[config.mk]
export PLATFORM = ihp-sg13g2
export DESIGN_NAME = pe_2d_mb
export DESIGN_NICKNAME = d
export VERILOG_FILES = /design/src/rtl/pe_2d_mb.sv
export SDC_FILE = /design/constraint.sdc
export NUM_CORES = 1
export LEC_CHECK = 0
export BUFFER_PORTS_ARGS = -buffer_cell sg13g2_buf_2
export CAP_MARGIN = 20
export CORE_MARGIN = 18
export CORE_UTILIZATION = 28
export CTS_BUF_LIST = sg13g2_buf_4 sg13g2_buf_8 sg13g2_buf_16
export DETAILED_ROUTE_END_ITERATION = 10
export GPL_ROUTABILITY_DRIVEN = 1
export SLEW_MARGIN = 25
export SYNTH_ARGS = -nofsm -noshare
export SYNTH_HDL_FRONTEND = slang
export SYNTH_SLANG_ARGS = --single-unit
[constraint.sdc]
create_clock -name clk -period 4.99 [get_ports clk]
set_input_delay 1.497 -clock clk [delete_from_list [all_inputs] [get_ports clk]]
set_output_delay 1.497 -clock clk [all_outputs]
set_load 0.02 [all_outputs]
[src/rtl/pe_2d_mb.sv]
// pe_2d_mb - weight-stationary systolic processing element with a weight bank.
//
// A daisy-chained shadow register receives weights from the PE above and is
// committed into one of W_DEPTH bank slots. Every feature sample carries a
// valid bit and a slot select, so several kernels can share one array.
// Stage 1 registers the feature-side inputs and the incoming psum. Stage 2
// multiplies, accumulates and optionally saturates. Instances tile into an
// RxC array: weights shift down, features move right, psums move down.
//
// Ports
//   clk, rst_n                  clock, asynchronous active-low reset
//   w_load, w_in / w_out        shadow weight capture and daisy-chain output
//   w_commit_in, w_addr_in      commit shadow into bank[w_addr_in]
//   w_commit_out, w_addr_out    commit request forwarded one cycle later
//   fm_valid_in, fm_in, w_sel_in        feature sample and its bank slot
//   fm_valid_out, fm_out, w_sel_out     stage-1 copies to the right neighbour
//   psum_in                     partial sum from above
//   psum_valid_out, psum_out    registered MAC result to the PE below
//   ovf_clr, ovf                sticky overflow flag and its synchronous clear
module pe_2d_mb #(
  parameter int unsigned DATA_W  = 8,
  parameter int unsigned ACC_W   = 20,
  parameter int unsigned W_DEPTH = 4,
  parameter bit          SIGNED  = 1'b1,
  parameter bit          SAT     = 1'b1,
  localparam int unsigned SEL_W  = (W_DEPTH > 1) ? $clog2(W_DEPTH) : 1
) (
  input  logic              clk,
  input  logic              rst_n,
  input  logic              w_load,
  input  logic [DATA_W-1:0] w_in,
  output logic [DATA_W-1:0] w_out,
  input  logic              w_commit_in,
  input  logic [SEL_W-1:0]  w_addr_in,
  output logic              w_commit_out,
  output logic [SEL_W-1:0]  w_addr_out,
  input  logic              fm_valid_in,
  input  logic [DATA_W-1:0] fm_in,
  input  logic [SEL_W-1:0]  w_sel_in,
  output logic              fm_valid_out,
  output logic [DATA_W-1:0] fm_out,
  output logic [SEL_W-1:0]  w_sel_out,
  input  logic [ACC_W-1:0]  psum_in,
  output logic              psum_valid_out,
  output logic [ACC_W-1:0]  psum_out,
  input  logic              ovf_clr,
  output logic              ovf
);

  localparam int unsigned PROD_W = 2 * DATA_W;
  // Two guard bits hold the exact sum of an ACC_W psum and a PROD_W product.
  localparam int unsigned EXT_W  = ACC_W + 2;

  // True when a slot address refers to a physical bank entry.
  function automatic logic slot_ok(input logic [SEL_W-1:0] a);
    return (32'(a) < W_DEPTH);
  endfunction

  // Extend a psum to the guarded width according to operand signedness.
  function automatic logic [EXT_W-1:0] ext_acc(input logic [ACC_W-1:0] v);
    if (SIGNED) begin
      return {{2{v[ACC_W-1]}}, v};
    end else begin
      return {2'b00, v};
    end
  endfunction

  // Extend a full-width product to the guarded width.
  function automatic logic [EXT_W-1:0] ext_prod(input logic [PROD_W-1:0] p);
    if (SIGNED) begin
      return {{(EXT_W-PROD_W){p[PROD_W-1]}}, p};
    end else begin
      return {{(EXT_W-PROD_W){1'b0}}, p};
    end
  endfunction

  // Full 2*DATA_W product; operands are pre-extended so the low PROD_W bits
  // of the unsigned multiply are the exact two's-complement result.
  function automatic logic [PROD_W-1:0] mul(input logic [DATA_W-1:0] a,
                                            input logic [DATA_W-1:0] b);
    logic [PROD_W-1:0] ea;
    logic [PROD_W-1:0] eb;
    if (SIGNED) begin
      ea = {{DATA_W{a[DATA_W-1]}}, a};
      eb = {{DATA_W{b[DATA_W-1]}}, b};
    end else begin
      ea = {{DATA_W{1'b0}}, a};
      eb = {{DATA_W{1'b0}}, b};
    end
    return ea * eb;
  endfunction

  logic [DATA_W-1:0] shadow_q, shadow_d;
  logic [DATA_W-1:0] bank_q [W_DEPTH];
  logic [DATA_W-1:0] bank_d [W_DEPTH];
  logic              commit_q, commit_d;
  logic [SEL_W-1:0]  addr_q, addr_d;
  logic              valid_q, valid_d;
  logic [DATA_W-1:0] fm_q, fm_d;
  logic [SEL_W-1:0]  sel_q, sel_d;
  logic [ACC_W-1:0]  psum_in_q, psum_in_d;
  logic [ACC_W-1:0]  psum_out_q, psum_out_d;
  logic              psum_valid_q, psum_valid_d;
  logic              ovf_q, ovf_d;

  logic [DATA_W-1:0] weight_s;
  logic [EXT_W-1:0]  sum_s;
  logic              oor_s;
  logic [ACC_W-1:0]  clamp_s;
  logic [ACC_W-1:0]  mac_s;

  // Weight path: shadow capture, bank commit and commit-wave forwarding.
  always_comb begin
    shadow_d = shadow_q;
    bank_d   = bank_q;
    if (w_load) begin
      shadow_d = w_in;
    end else begin
      shadow_d = shadow_q;
    end
    // Out-of-range commit addresses write nothing but are still forwarded.
    if (w_commit_in && slot_ok(w_addr_in)) begin
      bank_d[w_addr_in] = shadow_q;
    end else begin
      bank_d = bank_q;
    end
    commit_d = w_commit_in;
    addr_d   = w_addr_in;
  end

  // Stage 1: capture feature sample, slot select and incoming psum.
  always_comb begin
    valid_d   = fm_valid_in;
    fm_d      = fm_in;
    sel_d     = w_sel_in;
    psum_in_d = psum_in;
  end

  // Stage 2: multiply-accumulate with range detection and optional clamp.
  always_comb begin
    weight_s = {DATA_W{1'b0}};
    oor_s    = 1'b0;
    clamp_s  = {ACC_W{1'b0}};
    // The bank is read before any same-edge commit lands, so a colliding
    // commit only affects later samples.
    if (slot_ok(sel_q)) begin
      weight_s = bank_q[sel_q];
    end else begin
      weight_s = {DATA_W{1'b0}};
    end
    sum_s = ext_acc(psum_in_q) + ext_prod(mul(weight_s, fm_q));
    if (SIGNED) begin
      // In range only when every bit from the ACC_W sign bit upward agrees.
      oor_s = !((sum_s[EXT_W-1:ACC_W-1] == {(EXT_W-ACC_W+1){1'b0}}) ||
                (sum_s[EXT_W-1:ACC_W-1] == {(EXT_W-ACC_W+1){1'b1}}));
      if (sum_s[EXT_W-1]) begin
        clamp_s = {1'b1, {(ACC_W-1){1'b0}}};
      end else begin
        clamp_s = {1'b0, {(ACC_W-1){1'b1}}};
      end
    end else begin
      oor_s   = |sum_s[EXT_W-1:ACC_W];
      clamp_s = {ACC_W{1'b1}};
    end
    if (SAT && oor_s) begin
      mac_s = clamp_s;
    end else begin
      mac_s = sum_s[ACC_W-1:0];
    end
    if (valid_q) begin
      psum_out_d = mac_s;
    end else begin
      psum_out_d = psum_in_q;
    end
    psum_valid_d = valid_q;
    // A new overflow takes priority over a simultaneous clear.
    if (valid_q && oor_s) begin
      ovf_d = 1'b1;
    end else if (ovf_clr) begin
      ovf_d = 1'b0;
    end else begin
      ovf_d = ovf_q;
    end
  end

  // State registers; reset drops all in-flight data and the weight bank.
  always_ff @(posedge clk or negedge rst_n) begin
    if (!rst_n) begin
      shadow_q     <= {DATA_W{1'b0}};
      for (int i = 0; i < int'(W_DEPTH); i++) begin
        bank_q[i] <= {DATA_W{1'b0}};
      end
      commit_q     <= 1'b0;
      addr_q       <= {SEL_W{1'b0}};
      valid_q      <= 1'b0;
      fm_q         <= {DATA_W{1'b0}};
      sel_q        <= {SEL_W{1'b0}};
      psum_in_q    <= {ACC_W{1'b0}};
      psum_out_q   <= {ACC_W{1'b0}};
      psum_valid_q <= 1'b0;
      ovf_q        <= 1'b0;
    end else begin
      shadow_q     <= shadow_d;
      bank_q       <= bank_d;
      commit_q     <= commit_d;
      addr_q       <= addr_d;
      valid_q      <= valid_d;
      fm_q         <= fm_d;
      sel_q        <= sel_d;
      psum_in_q    <= psum_in_d;
      psum_out_q   <= psum_out_d;
      psum_valid_q <= psum_valid_d;
      ovf_q        <= ovf_d;
    end
  end

  assign w_out          = shadow_q;
  assign w_commit_out   = commit_q;
  assign w_addr_out     = addr_q;
  assign fm_valid_out   = valid_q;
  assign fm_out         = fm_q;
  assign w_sel_out      = sel_q;
  assign psum_out       = psum_out_q;
  assign psum_valid_out = psum_valid_q;
  assign ovf            = ovf_q;

endmodule

# After elaboration in Yosys (flattened, before gate mapping)
# Index checks and enable logic that the tools add are counted.
[classes] reduce_logical=6 n_bitwise=2 addsub=1 muxes=11 n_mul=1 order_cmp=3 n_eq_ne=1
[op_table] operator="20-bit 2-to-1 mux" count=3
[op_table] operator="32-bit bitwise mux" count=1
[op_table] operator="8-bit 2-to-1 mux" count=3
[op_table] operator="20-bit by 16-bit adder with 21-bit output" count=1
[op_table] operator="8-bit binary-select mux with 2-bit select" count=1
[op_table] operator="8-bit demux with 2-bit select" count=1
[op_table] operator="8-bit by 8-bit multiplier with 16-bit output" count=1
[op_table] operator="3-bit >= comparator, second input constant" count=2
[op_table] operator="2-bit inverter with 3-bit output" count=2
[op_table] operator="3-bit == test, second input constant" count=1
[op_table] operator="3-bit zero test" count=1
[op_table] operator="3-bit by 1-bit less-than comparator with 1-bit output, second input constant" count=1
[op_table] operator="1-bit logical AND" count=2
[op_table] operator="1-bit 2-to-1 mux" count=2
[op_table] operator="2-bit nonzero test" count=1
[op_table] operator="1-bit zero test" count=1
[op_table] operator="1-bit logical OR" count=1
[totals] register_bits=96 out_inout_bits=44 word_cells=39 input_bits=46

# Depth between registers and ports, before layout
# Gate-level depths: netlist of the first run.
[logic_depth] ltp_word=11 mapped_depth=27 mapped_depth_nobuf=19

# Worst setup path after synthesis of the first run
# Ideal clock, no wire load.
[synth_path] path_type="reg-to-reg" start="reg sel_q[0] (netlist: w_sel_out[0])" end="reg psum_out_q[11] (netlist: psum_out[11])" setup_ns=0.127 arrival_time_ns=3.289 synth_period_minus_slack_ns=3.417 t_required_ns=4.863 stages_incl_launch_ff=24 n_path_buf=5 setup_slack_ns=1.573 cell_sequence="dfrbpq_1 buf_8 buf_8 mux4_1 nand2b_1 xnor2_1 xnor2_1 xnor2_1 xor2_1 xnor2_1 xnor2_1 xnor2_1 nand2b_1 mux2_1 o21ai_1 o21ai_1 buf_4 nor4_2 a21oi_2 nand3_1 buf_4 nand2_2 buf_8 o21ai_1"
[synth_via] elab_chain_cells=10 elab_cells_between_ends=12 cone_classes="1 x add/sub; 1 x mul; 1 x eq/ne; 6 x mux; 1 x bitwise; 2 x reduce/logical"
[synth_lines] item="start: declaration" line="100" rtl="logic [SEL_W-1:0] sel_q, sel_d;"
[synth_lines] item="start signal: assignment" line="197" rtl="sel_q <= {SEL_W{1'b0}};"
[synth_lines] item="start signal: assignment" line="209" rtl="sel_q <= sel_d;"
[synth_lines] item="2-bit inverter with 3-bit output (not written as such) (*)" line="147" rtl="weight_s = bank_q[sel_q];"
[synth_lines] item="8-bit binary-select mux with 2-bit select (*)" line="147"
[synth_lines] item="8-bit 2-to-1 mux (not written as such) (*) (2 in series)" line="147"
[synth_lines] item="8-bit by 8-bit multiplier with 16-bit output (*)" line="90" rtl="return ea * eb;"
[synth_lines] item="20-bit by 16-bit adder with 21-bit output (*)" line="151" rtl="sum_s = ext_acc(psum_in_q) + ext_prod(mul(weight_s, fm_q));"
[synth_lines] item="3-bit == test or 3-bit zero test (tied branches)" line="155, 154"
[synth_lines] item="1-bit logical OR" line="154" rtl="oor_s = !((sum_s[EXT_W-1:ACC_W-1] == {(EXT_W-ACC_W+1){1'b0}}) ||"
[synth_lines] item="20-bit 2-to-1 mux (*)" line="165" rtl="if (SAT && oor_s) begin"
[synth_lines] item="20-bit 2-to-1 mux (*)" line="170" rtl="if (valid_q) begin"
[synth_lines] item="via psum_out_d[11]" line="102" rtl="logic [ACC_W-1:0] psum_out_q, psum_out_d;"
[synth_lines] item="end signal: assignment" line="199" rtl="psum_out_q <= {ACC_W{1'b0}};"
[synth_lines] item="end signal: assignment" line="211" rtl="psum_out_q <= psum_out_d;"
[synth_lines] item="end: declaration" line="102"
# Mark *: on every way through the listed nets, which the timed path passes. The rest lies on a longest branch. The select of a mux whose other input is x is not followed.
# A chain may end at the register's enable or synchronous reset.

# Worst setup path in the final report of the first run
[layout_path] start="reg sel_q[1] (netlist: w_sel_out[1])" end="reg psum_out_q[18] (netlist: psum_out[18])"
# Same word-level chain as after synthesis.

==> results of run 1 <==
-- cells by family after synthesis --
| kind of cell | Yosys count |
|---|---|
| compound gates | 322 |
| xor+xnor | 163 |
| buf+inv | 129 |
| flops | 96 |
| mux | 77 |
| simple gates | 441 |
-- path summary, 6_finish.rpt --
| path | end | slack [ns] | depth (start not counted) | from |
|---|---|---|---|---|
| min in group asynchronous | psum_in_q[13] | 1.44 | 1 | rst_n |
| max in group asynchronous | fm_out[0] | 2.57 | 5 | rst_n |
| setup / recovery | psum_out[18] | 0.52 | 22 | w_sel_out[1] |
| setup reg to reg | psum_out[18] | 0.52 | 22 | w_sel_out[1] |
| hold / removal | psum_valid_out | 0.25 | 0 | fm_valid_out |
| hold reg to reg | psum_valid_out | 0.25 | 0 | fm_valid_out |
-- power by group --
group	total (W)	internal [W]	switching, W
clock network	0.000725	0.000481	0.000242
logic	0.00308	0.00123	0.00185
registers	0.00131	0.00124	0.0000670
-- state kept, by name (all words and copies together) (netlist names) --
signal	count
fm_out	8
w_addr_out	2
w_sel_out	2
psum_in_q	20
bank_q	32
ovf	1
w_commit_out	1
fm_valid_out	1
psum_out	20
w_out	8
psum_valid_out	1
-- synthesized netlist by cell type (all sizes together), types with 46 or more instances --
library cell,instances
inv,46
o21ai,126
a22oi,47
nor2,86
mux2,68
xor2,48
xnor2,115
buf,83
a21oi,96
nand2,135
dfrbpq,96
-- through the flow --
stage,cells,hold WS [ns],area [µm²],total power [W]
global route,1315,0.260,18000,0.00548
global placement,1298,0.229,17300,0.00432
finish,1315,0.245,18000,0.00511
CTS,1315,0.245,18000,0.00512
detailed placement,1298,0.233,17300,0.00438
floorplan,1228,0.262,16900,0.00378
-- area by class of cell --
cell class | instances | area, µm²
fill | 3984 | 41300
multi-input combinational | 1003 | 11100
sequential | 96 | 4700
timing repair buffer | 153 | 1270
clock buffer | 17 | 749
inverter | 46 | 254
-- routing by layer --
| layer | global-route usage [%] | vias to the layer above | part of all wire (%) |
|---|---|---|---|
| Metal5 | 0 | - | 0 |
| Metal4 | 0 | 0 | 2.8 |
| Metal3 | 11.0 | 189 | 52 |
| Metal2 | 12.5 | 3967 | 46 |
| Metal1 | - | 4502 | - |
-- cells in the final DEF, fill, tap and decap left out, types with 8 or more instances in the layout --
master    count
nand2_1     132
o21ai_1     126
xnor2_1     115
dfrbpq_1     96
a21oi_1      91
buf_2        90
nor2_1       83
mux2_1       64
buf_1        63
xor2_1       48
a22oi_1      47
inv_1        44
and2_1       33
a21o_1       33
nand2b_1     31
nand3_1      29
nor3_1       28
a221oi_1     20
or2_1        19
nand4_1      18
nor2b_1      17
buf_16       16
and3_1       12
mux4_1        9
or3_1         8
==> metrics.txt, run 1 <==
outcome=complete, but fails checks; failing checks=max-fanout violations; Metal4 wire len=1.01 mm; max-fanout violation count=1; Metal3 wire len=18.4 mm; CP Launch Type=register; Layout Nets=1363; Die H=282 µm; DRC viols=0; # Post-CTS Setup Buffers=0; total of cells resized after clock tree synthesis=0; Net Count, Synth=1274; # diodes=0; initial antenna violation count=0; fraction of layout instances using a drive strength above 1=10.1%; Fmax achieved=224 MHz; Critical Path RT=5.18 ns; drt first pass iters=5; Leak=2660 nW; largest net degree at the start of global routing=17; setup ws final=0.516 ns; Yosys cell types=39; CTS buffer count=17; Crit path max-delay family=simple AND/OR/NAND/NOR gates; CTS clk-pin slew, worst paths=0.03 ns; fin crit period=4.47 ns; XOR/XNOR Fraction of Synth Area=14.0%; GRT Total Usage=5.84%; Worst Setup Path Type=register to register; area leader, netlist=dfrbpq_1; Final ANT Viol Nets=0; GP Congestion=0.518; Relative slew margins=78.5%; Hold WC Path Type=register to register; worst-skew pair later-pin latency=0.31 ns; Synth Instances=1228; main combinational cell family by area after synthesis=simple AND/OR/NAND/NOR gates; Max VDD drop=8.42 mV; GR Overflow Total=0; Clock Path Buffers=2; mux cell area share after synthesis=9.38%; drt wl/cell=27.1 µm; Die W=282 µm; warnings from Yosys=1; RSZ-0062 raised after global routing=no; CTS Hold Buffers Added=0; first-pass GRT wire length=55.0 mm; crit end category=register; Max stage delay cell, worst path=nor4_1; mapped cell area=16900 µm²; IO Count=90; Synth Area per Inst=13.7 µm²; iteration-0 DRC count of the detailed router=397; vias per inst=6.58; Seq/Total Area, Yosys=27.9%; num rows=64; IO buf count=89; CTS H-tree lvls=4; prevailing post-synth register cell=dfrbpq_1; Root Driver=buf_8; crit path DAT=4.66 ns; Fin. Hold Viols=0; Yosys reg bits=96; P per Cell Area=283 nW/µm²; Max FO, Critical Path=8; Initial Util=28.5%; TritonCTS clock tree=done; setup total negative slack=0 ns; core area=59300 µm²; synthesis-to-finish area growth=6.83%; Compound-Gate Fraction of Synth Area=19.3%; maxcap violations=0; Yosys top cell area share=27.9%; CP Cell Sequence=buf_1 -> buf_2 -> mux2_1 -> and3_1 -> nor4_1 -> a221oi_1 -> xnor2_1 -> nor2_1 -> a221oi_1 -> or4_1 -> o21ai_1 -> a21oi_2 -> o21ai_1 -> a221oi_1 -> o21ai_1 -> a21oi_2 -> nor4_2 -> nand3b_1 -> nand3_1 -> nand2_2 -> buf_1 -> o21ai_1; TAP cells=0; slew at the pin closest to its max-slew limit=0.539 ns; Vias=8658; wire length on Metal2=16.3 mm; dpl ws=0.547 ns; WL final=35.7 mm; Die ar.=79300 µm²; hpwl dp=29.4 mm; Max Slew Vio Count=0; period utilisation layout=89.7%; vias in the first global route=8589; critical path's most frequent cell=o21ai_1; largest cells by area after synthesis=dfrbpq_1 28%, xnor2_1 9.9%, mux2_1 6.9%, o21ai_1 6.8%, nand2_1 5.7%; CP peak stage delay=0.34 ns; clock skew=0.00726 ns; clock sink count=96; final core occ=30.4%; Setup-failing EPs final=0; post-synthesis simple-gate area fraction=22.8%; worst path bufs/invs=3
Power figures use the tool's default switching activity.
==> inputs of run 2 (changes only) <==
- SKIP_CTS_REPAIR_TIMING: default -> 1
- clock period: 4.99 -> 5.3 ns (I/O delays scaled with it)
==> run 2 against run 1 <==
  * The run still ends with max-fanout violations unresolved
  * Fmax down 3.0%
  * Non-clock buffer count down 3
  * First-iteration DRC count up 13%
  * Clock skew up 0.00060 ns
  * Final cell count down 0.23%
  * Wire length up 2.8%
  * Highest routed layer unchanged
==> metrics.txt, run 2 (synthesized netlist as in run 1, its figures left out) <==
failing checks=max-fanout violations (unchanged); Clock Path Buffers=2 (unchanged); # diodes=0 (unchanged); GRT Total Usage=5.98% (was 5.84%); period utilisation layout=87.0% (was 89.7%); Biggest register=bank_q (unchanged); GR Overflow Total=0 (unchanged); Final ANT Viol Nets=0 (unchanged); vias per inst=6.66 (was 6.58); CTS buffer count=17 (unchanged); worst-skew pair later-pin latency=0.31 ns (about the same); IO buf count=89 (unchanged); max-fanout violation count=1 (unchanged); commonest non-fill, non-tap cells in the layout=132 x nand2_1, 126 x o21ai_1, 115 x xnor2_1 (unchanged); clock sink count=96 (unchanged); Layout Nets=1360 (was 1363); wire length on Metal2=16.9 mm (was 16.3 mm); CTS H-tree lvls=4 (unchanged); max reg flops=32 (unchanged); CTS clk-pin slew, worst paths=0.03 ns (about the same); CP peak stage delay=0.33 ns (was 0.34 ns); crit end category=register (unchanged); WL final=36.7 mm (was 35.7 mm); first-pass GRT wire length=56.3 mm (was 55.0 mm); maxcap violations=0 (unchanged); Setup-failing EPs final=0 (unchanged); setup total negative slack=0 ns (unchanged); Fmax achieved=217 MHz (was 224 MHz); DRC viols=0 (unchanged); TAP cells=0 (unchanged); critical path's most frequent cell=xnor2_1 (was o21ai_1); Critical Path RT=5.48 ns (was 5.18 ns); Vias=8743 (was 8658); final std cells w/o fill=1312 (was 1315); num rows=64 (unchanged); CP Launch Type=register (unchanged); Die H=282 µm (unchanged); dpl ws=0.788 ns (was 0.547 ns); Initial Util=28.5% (unchanged); Worst Setup Path Type=register to register (unchanged); TritonCTS clock tree=done (unchanged); Metal3 wire len=18.6 mm (was 18.4 mm); fraction of layout instances using a drive strength above 1=10.1% (about the same); core area=59300 µm² (unchanged); P per Cell Area=267 nW/µm² (was 283 nW/µm²); fin crit period=4.61 ns (was 4.47 ns); hpwl dp=29.9 mm (was 29.4 mm); slew at the pin closest to its max-slew limit=0.545 ns (was 0.539 ns); GP Congestion=0.511 (was 0.518); crit path DAT=4.79 ns (was 4.66 ns); Max VDD drop=20.5 mV (was 8.42 mV); IO Count=90 (unchanged); clock skew=0.00786 ns (was 0.00726 ns); Fin. Hold Viols=0 (unchanged); Die W=282 µm (unchanged); Hold WC Path Type=register to register (unchanged); Leak=2670 nW (was 2660 nW); largest net degree at the start of global routing=17 (unchanged); drt wl/cell=28.0 µm (was 27.1 µm); vias in the first global route=8630 (was 8589); hold_ws=0.334 ns (was 0.245 ns); outcome=complete, but fails checks (unchanged); Max Slew Vio Count=0 (unchanged); Relative slew margins=78.3% (was 78.5%); commonest non-fill, non-tap cell in the layout=nand2_1 (unchanged); Placed Cells=1295 (was 1298); setup ws final=0.688 ns (was 0.516 ns); Max stage delay cell, worst path=buf_1 (was nor4_1); drt first pass iters=5 (unchanged); Metal4 wire len=1.15 mm (was 1.01 mm); initial antenna violation count=0 (unchanged); iteration-0 DRC count of the detailed router=450 (was 397); Die ar.=79300 µm² (unchanged); RSZ-0062 raised after global routing=no (unchanged); synthesis-to-finish area growth=6.69% (was 6.83%); Max FO, Critical Path=8 (unchanged); Root Driver=buf_8 (unchanged); CP Cell Sequence=buf_1 -> buf_1 -> and2_1 -> a22oi_1 -> o21ai_1 -> and2_1 -> xnor2_1 -> xnor2_1 -> xor2_1 -> xnor2_1 -> xnor2_1 -> xnor2_1 -> nand2b_1 -> mux2_1 -> o21ai_1 -> o21ai_1 -> nor4_1 -> nor3_2 -> nand3_1 -> nand2_2 -> buf_1 -> o21ai_1 (was buf_1 -> buf_2 -> mux2_1 -> and3_1 -> nor4_1 -> a221oi_1 -> xnor2_1 -> nor2_1 -> a221oi_1 -> or4_1 -> o21ai_1 -> a21oi_2 -> o21ai_1 -> a221oi_1 -> o21ai_1 -> a21oi_2 -> nor4_2 -> nand3b_1 -> nand3_1 -> nand2_2 -> buf_1 -> o21ai_1); Pwr Total=0.00482 W (was 0.00511 W)
## run 2: cell type report
type / count / area (µm²)
clock buffer: 17 / 749
inverter: 46 / 254
fill: 3984 / 41300
multi-input combinational: 1003 / 11100
sequential: 96 / 4700
timing repair buffer: 150 / 1250
## run 2: worst max-delay path, delay by kind of cell, from the launching register on
family                    cells  cell delay [ns]
AOI/OAI and AO/OA             5             0.85
xor gates and xnor gates      6             1.27
buffers and inverters         3             0.73
DFF                           1             0.25
muxes                         1             0.12
and+or+nand+nor               7             1.24
## run 2: worst paths after layout
check | from | endpoint | slack (ns) | cells after the start
max in group asynchronous | rst_n | psum_out[3] | 2.78 | 5
min reg2reg | bank_q[17] | bank_q[17] | 0.33 | 1
max reg2reg | w_sel_out[0] | psum_out[4] | 0.69 | 22
min in group asynchronous | rst_n | fm_out[6] | 1.52 | 1
max | w_sel_out[0] | psum_out[4] | 0.69 | 22
min | bank_q[17] | bank_q[17] | 0.33 | 1
## run 2: power breakdown
group / total [W] / internal (W) / switching [W]
logic: 0.00290 / 0.00116 / 0.00174
clock network: 0.000682 / 0.000453 / 0.000227
registers: 0.00124 / 0.00117 / 0.0000658
total: 0.00482 / 0.00278 / 0.00203
## run 2: metal layers
layer   track usage, %  part of all wire (%)
Metal2            13.0                    46
Metal5               0                     0
Metal4          0.0540                   3.1
Metal3            11.1                    51
## run 2: per-stage QoR
step	utilization [%]	cell area (µm²)
floorplan	-	16900
global placement	29.1	17300
detailed placement	29.1	17300
CTS	30.4	18000
global route	30.4	18000
finish	30.4	18000
